**config.mk**
```make
export PLATFORM = ihp-sg13g2
export DESIGN_NAME = cnt_ctrl
export DESIGN_NICKNAME = d
export VERILOG_FILES = /design/src/rtl/cnt_ctrl.sv
export SDC_FILE = /design/constraint.sdc
export NUM_CORES = 1
export LEC_CHECK = 0
export ABC_CLOCK_PERIOD_IN_PS = 2050
export BUFFER_PORTS_ARGS = -buffer_cell sg13g2_buf_4
export CAP_MARGIN = 10
export CORE_UTILIZATION = 38
export CTS_BUF_LIST = sg13g2_buf_2
export CTS_CLUSTER_SIZE = 6
export DETAILED_ROUTE_END_ITERATION = 6
export HOLD_SLACK_MARGIN = 0.08
export PLACE_DENSITY = 0.68
export SLEW_MARGIN = 10
export SYNTH_ARGS = -nofsm -noshare
export SYNTH_HDL_FRONTEND = slang
export SYNTH_SLANG_ARGS = --single-unit
```
**constraint.sdc**
```tcl
create_clock -name sys_clk -period 2.05 [get_ports sys_clk]
set_clock_uncertainty 0.05 [all_clocks]
set_input_delay 0.1025 -clock sys_clk [delete_from_list [all_inputs] [get_ports sys_clk]]
set_output_delay 0.1025 -clock sys_clk [all_outputs]
set_load 0.01 [all_outputs]
```
**src/rtl/cnt_ctrl.sv**
```systemverilog
// cnt_ctrl: 64-bit free-running timer with power-of-two prescaler,
// byte-maskable word writes and an optional debug-halt state.
// Optional feature macro: CNT_HALT_EN (enables the HALTED state,
// halt_req handling and halt_ack; without it halt_ack is tied to 0).
module cnt_ctrl (
    input  logic        sys_clk,
    input  logic        sys_rst,
    input  logic        timer_en,
    input  logic        div_en,
    input  logic [3:0]  div_val,
    input  logic        halt_req,
    output logic        halt_ack,
    input  logic        tdr0_wr_sel,
    input  logic        tdr1_wr_sel,
    input  logic [31:0] wdata,
    input  logic [3:0]  pstrb,
    output logic [63:0] cnt,
    output logic        cnt_tick
);

`ifdef CNT_HALT_EN
    typedef enum logic [1:0] {IDLE = 2'd0, RUN = 2'd1, HALTED = 2'd2} state_t;
`else
    typedef enum logic [1:0] {IDLE = 2'd0, RUN = 2'd1} state_t;
`endif

    state_t      r_state;
    logic [7:0]  r_pre;
    logic [3:0]  r_div_val_q;
    logic        r_div_en_q;
    logic [63:0] r_cnt;
    logic        r_tick;

    logic        w_halt;
    logic [3:0]  w_dv_eff;
    logic [8:0]  w_span;
    logic        w_term;
    logic        w_cfg_chg;
    logic        w_run_edge;
    logic        w_inc;
    logic        w_wr;

    // Replace the bytes of a word selected by the byte strobes
    function automatic logic [31:0] byte_merge(input logic [31:0] old_w,
                                               input logic [31:0] new_w,
                                               input logic [3:0]  strb);
        logic [31:0] res;
        res = old_w;
        for (int b = 0; b < 4; b++) begin
            if (strb[b]) res[b*8 +: 8] = new_w[b*8 +: 8];
        end
        return res;
    endfunction

`ifdef CNT_HALT_EN
    logic r_halt_ack;
    assign w_halt   = halt_req;
    assign halt_ack = r_halt_ack;
`else
    logic w_unused_halt;
    assign w_unused_halt = halt_req;
    assign w_halt        = 1'b0;
    assign halt_ack      = 1'b0;
`endif

    // Exponents above 8 saturate so the 8-bit prescaler never overflows its span
    assign w_dv_eff  = (div_val > 4'd8) ? 4'd8 : div_val;
    assign w_span    = (9'd1 << w_dv_eff) - 9'd1;
    assign w_term    = !div_en || (w_dv_eff == 4'd0) || (r_pre == w_span[7:0]);
    assign w_cfg_chg = (div_val != r_div_val_q) || (div_en != r_div_en_q);

    // A counting edge is one where the FSM stays in RUN; edges that leave RUN
    // neither advance the prescaler nor the counter, so every increment gets its
    // tick while still in RUN and a halt loses or adds no tick.
    assign w_run_edge = (r_state == RUN) && timer_en && !w_halt;
    assign w_inc      = w_run_edge && w_term;
    assign w_wr       = tdr0_wr_sel || tdr1_wr_sel;

    // Control FSM with registered halt acknowledge
    always_ff @(posedge sys_clk) begin
        if (sys_rst) begin
            r_state <= IDLE;
`ifdef CNT_HALT_EN
            r_halt_ack <= 1'b0;
`endif
        end else begin
            case (r_state)
                IDLE: begin
`ifdef CNT_HALT_EN
                    if (w_halt) begin
                        r_state    <= HALTED;
                        r_halt_ack <= 1'b1;
                    end else
`endif
                    if (timer_en) r_state <= RUN;
                end
                RUN: begin
`ifdef CNT_HALT_EN
                    if (w_halt) begin
                        r_state    <= HALTED;
                        r_halt_ack <= 1'b1;
                    end else
`endif
                    if (!timer_en) r_state <= IDLE;
                end
`ifdef CNT_HALT_EN
                HALTED: begin
                    if (!halt_req) begin
                        r_halt_ack <= 1'b0;
                        r_state    <= timer_en ? RUN : IDLE;
                    end
                end
`endif
                default: begin
                    r_state <= IDLE;
`ifdef CNT_HALT_EN
                    r_halt_ack <= 1'b0;
`endif
                end
            endcase
        end
    end

    // Remember the prescale configuration so a change can restart the prescaler
    always_ff @(posedge sys_clk) begin
        r_div_val_q <= div_val;
        r_div_en_q  <= div_en;
    end

    // Prescaler: cleared when idle/disabled/reconfigured, held otherwise
    always_ff @(posedge sys_clk) begin
        if (sys_rst) begin
            r_pre <= 8'd0;
        end else if ((r_state == IDLE) || !div_en || w_cfg_chg) begin
            r_pre <= 8'd0;
        end else if (w_run_edge) begin
            r_pre <= w_term ? 8'd0 : r_pre + 8'd1;
        end
    end

    // Counter: writes win over increments; tick marks each real increment
    always_ff @(posedge sys_clk) begin
        if (sys_rst) begin
            r_cnt  <= 64'd0;
            r_tick <= 1'b0;
        end else begin
            r_tick <= w_inc && !w_wr;
            if (w_wr) begin
                if (tdr0_wr_sel) r_cnt[31:0]  <= byte_merge(r_cnt[31:0], wdata, pstrb);
                if (tdr1_wr_sel) r_cnt[63:32] <= byte_merge(r_cnt[63:32], wdata, pstrb);
            end else if (w_inc) begin
                r_cnt <= r_cnt + 64'd1;
            end
        end
    end

    assign cnt      = r_cnt;
    assign cnt_tick = r_tick;

endmodule

```
==> results of run 1 <==
-- cell usage after synthesis, drive strengths merged --
cell type / number
o21ai: 111
dfrbpq: 79
a21oi: 70
buf: 69
nor2: 59
nand2: 52
and2: 37
inv: 34
nand3: 32
nor3: 24
a221oi: 21
nand4: 21
and4: 19
and3: 18
or2: 16
a21o: 10
a22oi: 10
nand2b: 10
nor4: 10
nor2b: 8
xnor2: 8
xor2: 6
dlygate4sd2: 1
nand3b: 1
or3: 1
or4: 1
tiehi: 1
tielo: 1
-- metrics by stage --
step / cell area [um2] / cells / hold WS [ps]
CTS: 12930 / 979 / 89.59
detailed placement: 12010 / 914 / 158.1
global placement: 12010 / 914 / 156.9
finish: 13000 / 985 / 131.2
global route: 13000 / 985 / 81.56
floorplan: 10670 / 808 / 84.73
-- kinds of logic after synthesis --
logic type	synth area share (%)
xor+xnor	2.012
simple gates	28.71
flops	38.32
other cells	0.1437
compound gates	21.66
buf+inv	9.161
-- layout make-up --
cell class	count	share of cell area, %
timing repair buffer	229	22.42
tie	80	4.465
multi-input combinational	545	40.70
clock buffer	17	1.186
clock inverter	1	0.04186
inverter	34	1.423
sequential	79	29.76
-- metal layers --
layer,wire (um),vias to the layer above
Metal1,-,3061
Metal2,13500,2742
Metal3,11830,144
Metal4,793,0
Metal5,0,-
-- final timing paths --
check / startpoint / endpoint / slack, ps / cells past startpoint
worst max-delay path: cnt[1] / cnt[18] / 120 / 10
worst min-delay path: tdr1_wr_sel / cnt[51] / 130 / 4
worst max register to register: cnt[1] / cnt[18] / 120 / 10
worst min register to register: cnt[42] / cnt[42] / 270 / 2
-- where the power goes --
part / internal (mW) / switching, mW / total (mW)
logic: 0.238 / 0.237 / 0.475
registers: 2.15 / 0.0548 / 2.21
clock network: 0.163 / 0.343 / 0.507
total: 2.55 / 0.635 / 3.19
-- flip-flops by register name, summed over array words and instances, names as in the netlist --
| register | count |
|---|---|
| cnt | 64 |
| cnt_tick | 1 |
| r_div_en_q | 1 |
| r_div_val_q | 4 |
| r_pre | 8 |
| r_state | 1 |
-- layout by cell type (no fill, tap or decap) --
master,n
dfrbpq_1,79
nor4_1,7
nand2_2,1
a221oi_1,21
nor3_1,22
tiehi,79
xnor2_1,8
and3_2,1
or2_1,16
and4_1,16
xor2_1,6
nor2_2,1
or4_2,1
inv_1,35
a21oi_2,1
a21oi_1,69
nor2_1,58
a22oi_1,10
buf_2,20
nand4_1,21
and4_2,3
nor4_2,3
nand3_1,32
or3_1,1
buf_4,111
dlygate4sd3_1,47
buf_1,67
o21ai_1,111
nand2_1,51
buf_8,1
nor2b_1,8
nand3b_1,1
and3_1,17
nor3_2,2
and2_1,37
a21o_1,10
nand2b_1,10
tielo,1
-- worst reg2reg max path: stages, from the launching register on --
cell,delay (ps)
dfrbpq_1,270
nand3_1,100
buf_4,110
buf_1,110
nor4_2,190
and3_2,220
nand2_1,90
nand3b_1,70
nand4_1,130
dlygate4sd3_1,430
a21oi_1,60
-- repair_timing --
item | 4_1_cts | 5_1_grt
setup endpoints to repair | 0 | 2
endpoints found under the hold margin | 73 | 0
hold buffers | 47 | 0
setup buffers | 0 | 6
gates resized for setup | 0 | 2
==> impl_metrics.toml, run 1 <==
[detailed_routing]
first_pass_iters = 4
vias = 5947
drtAntennaViolNets = 0
wl_um = 26120
wl_per_cell_um = 26.52
viasPerCell = 6.038
drt_iter0_markers = 345
drc = 0

[synth]
yosysTopAreaCell = "dfrbpq_1"
yosysWarnings = 1
syn_avg_cell_area_um2 = 13.84
yosysSeqAreaShare_pct = 38.32
synth_area_mm2 = 0.01010
synthTopCellsByArea = "dfrbpq_1 38%, o21ai_1 10%, a21oi_1 6.2%, nor2_1 4.2%, nand2_1 3.7%"
syn_inst = 730
synth.top_cell.area_share_pct = 38.32
ys_types = 37
ys_seq_elements = 79

[setup_path]
cpLargestDelayFamily = "simple AND/OR/NAND/NOR gates"
cp_slowest_stage_delay_ps = 430
end_kind = "flop"
crit_path_max_fanout = 7
cp-start-kind = "flop"
arrival_ps = 2130
path_class = "flop to flop"
path_buf_inv = 3
critPathSlowestCell = "dlygate4sd3_1"
cp_cell_sequence = "nand3_1 -> buf_4 -> buf_1 -> nor4_2 -> and3_2 -> nand2_1 -> nand3b_1 -> nand4_1 -> dlygate4sd3_1 -> a21oi_1"
cp.required_ps = 2240

[layout]
multiInputGateArea_mm2 = 0.005293
n_antenna_cell = 0
regArea_mm2 = 0.003870
drive_above_1_share_pct = 14.72
fin_nets = 1033
fin_util_pct = 50.34
fill_cells = 1581
synthToLayoutAreaGrowth_pct = 28.74

[floorplan]
core_mm2 = 0.02583
std_cell_rows = 42
num_tap_cells = 0
dieArea_mm2 = 0.03922
die_y_um = 198.0
start_util_pct = 39.10
die_w_um = 198.0
pin_count = 113

[clock_tree]
root_buffer = "buf_2"
numCtsBuffers = 17
tritoncts = "built"
clk_latency_ps = 360
cts.path.max_buffers = 2
clkSinkCount = 79
h-tree-depth = 4
clkTransAtPathRegs_ps = 70

[sta]
fmax_mhz = 517.0
maxSlewViolCount = 0
fin_tns_setup_ps = 0
drv_fanout = 1
fin_crit_sh_pct = 94.35
setup_viol_count_final = 0
min_period_ps = 1934
fin_ws_ps = 115.9
rsz0062_at_grt = "false"
slew_headroom_pct = 82.89
worst_slew_pin_slew_ps = 429.1
hold_violations = 0

[grt]
grt.metal2_usage_pct = 22.41
gr-total-overflow = 0
busiest_layer = "Metal2"
grt_antenna_before_repair = 0
grtUsageTotal_pct = 9.043
grt_pass1_wl_um = 40420
grt_use_metal3_pct = 14.55
grt_pass1_vias = 5844
use_metal4_pct = 0
grt_max_degree = 17

[min_path]
hp-class = "input pin to flop"

[job]
drv_cap = 0

[status]
status = "finished with violations"
violations = "max-fanout violations"

[placed_design]
post-place-ws_ps = 232.7
hpwl_um = 20580
port_buffers = 110
place_congestion = 0.5027

[power]
total_power_mw = 3.189
p_leak_nw = 862.7
power_density_mw_per_mm2 = 245.2
ir_drop_uv = 6253
(Power assumes the default switching activity.)
==> run 2: changes to the inputs <==
Settings changed: CELL_PAD_IN_SITES_DETAIL_PLACEMENT set to 2, CELL_PAD_IN_SITES_GLOBAL_PLACEMENT set to 2, CORE_MARGIN set to 20, CORE_UTILIZATION 38 to 36, PLACE_DENSITY 0.68 to 0.93.
==> impl_metrics.toml, run 2 (synthesized netlist as in run 1, its figures left out) <==
[floorplan]
die_w_um = 207.5
std_cell_rows = 43
dieArea_mm2 = 0.04306
die_y_um = 207.5
core_mm2 = 0.02715
pin_count = 113
start_util_pct = 37.20
num_tap_cells = 0

[sta]
rsz0062_at_grt = "false"
drv_fanout = 1
fin_ws_ps = 85.28
hold_violations = 0
slew_headroom_pct = 80.61
min_period_ps = 1965
whs_ps = 157.9
maxSlewViolCount = 0
fin_tns_setup_ps = 0
fin_crit_sh_pct = 95.84
fmax_mhz = 509.0
setup_viol_count_final = 0
worst_slew_pin_slew_ps = 486.3

[clock_tree]
numCtsBuffers = 17
h-tree-depth = 4
tritoncts = "built"
root_buffer = "buf_2"
clk_latency_ps = 360
clkSinkCount = 79
clkTransAtPathRegs_ps = 90
cts.path.max_buffers = 2

[detailed_routing]
first_pass_iters = 4
wl_um = 32550
wl_per_cell_um = 33.12
drt_iter0_markers = 435
routed-wl-metal4_um = 1282
dr_wl_metal3_um = 13740
drtAntennaViolNets = 0
drc = 0
top_layer_used = "Metal5"
vias = 6252
viasPerCell = 6.360
wl_metal2_um = 17470

[min_path]
hp-class = "input pin to flop"

[setup_path]
critPathSlowestCell = "nor4_1"
cpLargestDelayFamily = "simple AND/OR/NAND/NOR gates"
path_buf_inv = 0
cp.required_ps = 2250
cp_slowest_stage_delay_ps = 450
arrival_ps = 2170
cp-start-kind = "flop"
path_common_cell = "nand4_1"
cp_cell_sequence = "nand4_1 -> nor4_1 -> and4_1 -> nand4_1 -> and2_1 -> o21ai_1 -> a21oi_1"
path_class = "flop to flop"
crit_path_max_fanout = 7
end_kind = "flop"

[placed_design]
dp.cells = 918
post-place-ws_ps = 229.8
place_area_mm2 = 0.01204
place_congestion = 0.5188
port_buffers = 110
hpwl_um = 24210

[layout]
stdcell_area_mm2 = 0.01296
final_cells = 983
drive_above_1_share_pct = 14.34
largest_reg_flops = 64
fill_cells = 1824
fin_util_pct = 47.73
fin_nets = 1031
n_antenna_cell = 0
synthToLayoutAreaGrowth_pct = 28.31
layout_common_cells = "111 x o21ai_1, 111 x buf_4, 79 x dfrbpq_1, 79 x tiehi, 69 x a21oi_1"

[power]
total_power_mw = 3.250
ir_drop_uv = 10610
power_density_mw_per_mm2 = 250.7
p_leak_nw = 936.1

[grt]
grt_pass1_vias = 6651
gr-total-overflow = 0
grt_antenna_before_repair = 0
grtUsageTotal_pct = 10.20
grt_pass1_wl_um = 49230
grt_max_degree = 17

[status]
status = "finished with violations"
violations = "max-fanout violations"

[job]
drv_cap = 0
[run 2: repair_timing]
item                                   4_1_cts  5_1_grt
hold buffers                                46        0
gates resized for setup                      0        1
setup buffers                                0        1
endpoints found under the hold margin       70        0
setup endpoints to repair                    0        1
[run 2: routing by layer]
layer,vias to the layer above,track usage [%]
Metal1,3069,-
Metal4,5,0.2499
Metal2,3024,26.76
Metal5,-,0
Metal3,154,15.13
[run 2: power by group]
part	switching, mW	total (mW)	internal (mW)
combinational	0.265	0.502	0.237
clock	0.377	0.542	0.164
sequential	0.0571	2.21	2.15
[run 2: worst register-to-register path: stages (launching register included)]
cell      delay (ps)
dfrbpq_1         290
nand4_1          200
nor4_1           450
and4_1           300
nand4_1          230
and2_1           170
o21ai_1          100
a21oi_1           70
[run 2: layout make-up]
cell class / count / area, um2 / area share, %
tie cells: 80 / 580.6 / 4.480
clock buffers: 17 / 154.2 / 1.190
repair buffers: 227 / 2874 / 22.18
clock inverters: 1 / 5.443 / 0.04200
flip-flops and latches: 79 / 3870 / 29.86
multi-input cells: 545 / 5291 / 40.82
inverters: 34 / 185.1 / 1.428
[run 2: worst paths after layout]
check / to / slack (ps) / start / cells after the start
worst max register to register: cnt[63] / 90 / cnt[47] / 7
worst max-delay path: cnt[63] / 90 / cnt[47] / 7
worst min-delay path: cnt[45] / 160 / pstrb[1] / 5
worst min register to register: cnt[42] / 270 / cnt[42] / 2
==> run 3: changes to the inputs <==
Settings changed: CORE_ASPECT_RATIO set to 0.9, RECOVER_POWER set to 25.
==> impl_metrics.toml, run 3 (synthesized netlist as in run 1, its figures left out) <==
[sta]
fmax_mhz = 513.3
fin_tns_setup_ps = 0
drv_fanout = 1
maxSlewViolCount = 0
min_period_ps = 1948
fin_ws_ps = 101.8
slew_headroom_pct = 82.16
fin_crit_sh_pct = 95.04
worst_slew_pin_slew_ps = 447.3
hold_violations = 0
whs_ps = 147.9
rsz0062_at_grt = "false"
setup_viol_count_final = 0

[setup_path]
crit_path_max_fanout = 7
crit_start = "div_val[2]"
path_class = "input pin to flop"
cp_cell_sequence = "dlygate4sd3_1 -> buf_1 -> buf_1 -> o21ai_1 -> o21ai_1 -> o21ai_1 -> nand4_1 -> buf_4 -> buf_1 -> nand3_1 -> buf_1 -> a221oi_1"
cp.required_ps = 2220
arrival_ps = 2110
critPathSlowestCell = "dlygate4sd3_1"
r2r-start = "cnt[17]"
cp-start-kind = "input pin"
cp_slowest_stage_delay_ps = 360
end_kind = "flop"
path_common_cell = "buf_1"

[grt]
grt_max_degree = 17
gr-total-overflow = 0
grt_pass1_wl_um = 49960
grt_pass1_vias = 6644
grt_antenna_before_repair = 0
grtUsageTotal_pct = 10.28

[clock_tree]
numCtsBuffers = 17
root_buffer = "buf_2"
h-tree-depth = 4
clkTransAtPathRegs_ps = 80
clkSinkCount = 79
tritoncts = "built"
cts.path.max_buffers = 2
clk_latency_ps = 380

[min_path]
hold_start = "tdr1_wr_sel"
hp-class = "input pin to flop"

[layout]
fill_cells = 1863
n_antenna_cell = 0
largest_reg_flops = 64
fin_util_pct = 47.35
final_cells = 995
regArea_mm2 = 0.003870
multiInputGateArea_mm2 = 0.005311
drive_above_1_share_pct = 11.46
final_common_cell = "o21ai_1"
synthToLayoutAreaGrowth_pct = 27.97
fin_nets = 1043
stdcell_area_mm2 = 0.01293
layout_common_cells = "111 x o21ai_1, 97 x buf_1, 79 x dfrbpq_1, 79 x tiehi, 78 x buf_4"

[detailed_routing]
vias = 6361
drt_iter0_markers = 466
first_pass_iters = 4
viasPerCell = 6.393
wl_per_cell_um = 33.36
drc = 0
drtAntennaViolNets = 0
wl_um = 33190

[floorplan]
std_cell_rows = 41
die_w_um = 216.6
start_util_pct = 37.00
pin_count = 113
core_mm2 = 0.02730
dieArea_mm2 = 0.04308
num_tap_cells = 0
die_y_um = 198.9

[placed_design]
place_congestion = 0.5346
dp.cells = 926
port_buffers = 110
post-place-ws_ps = 172.5
hpwl_um = 24840
place_area_mm2 = 0.01210

[power]
ir_drop_uv = 4953
total_power_mw = 3.233
p_leak_nw = 936.6
power_density_mw_per_mm2 = 250.2

[job]
drv_cap = 0

[status]
status = "finished with violations"
violations = "max-fanout violations"
==> run 3: cell count changes in the layout (fill, tap and decap cells not counted), moves of 3 or more <==
cell and delta:
dlygate4sd2_1 +14, buf_2 +3, buf_1 +29, buf_4 -33
==> run 3: final timing paths <==
check | slack [ps] | depth (start not counted) | end
worst max register to register | 160 | 8 | cnt[28]
worst min register to register | 270 | 2 | cnt[42]
worst max-delay path | 100 | 12 | cnt[36]
worst min-delay path | 150 | 4 | cnt[57]
==> run 3: timing repair <==
action / 4_1_cts / 5_1_grt
endpoints found under the setup margin: 0 / 7
hold buffers: 44 / 1
endpoints found under the hold margin: 73 / 1
resized for setup: 0 / 4
setup buffers: 0 / 6
==> run 3: power by group <==
group	total [mW]	switching, mW	internal [mW]
clock network	0.542	0.377	0.164
logic	0.489	0.267	0.222
registers	2.20	0.0538	2.15
==> run 3: area by class of cell <==
type,count,area share (%)
Tie cell,80,4.492
Clock inverter,1,0.04211
Inverter,34,1.432
Sequential cell,79,29.94
Multi-Input combinational cell,545,41.09
Clock buffer,17,1.193
Timing Repair Buffer,239,21.81
==> run 3: worst max-delay path, delay by kind of cell <==
| family | cells | cell delay [ps] |
|---|---|---|
| simple gates | 2 | 410 |
| buf+inv | 6 | 1070 |
| compound gates | 4 | 530 |
==> run 3: metal layers <==
metal | wire length [um] | vias up | track usage (%) | share of wire, %
Metal4 | 1041 | 4 | 0.2193 | 3.1
Metal3 | 14490 | 160 | 15.75 | 44
Metal5 | 15 | - | 0 | 0.045
Metal1 | - | 3088 | - | -
Metal2 | 17650 | 3109 | 26.52 | 53
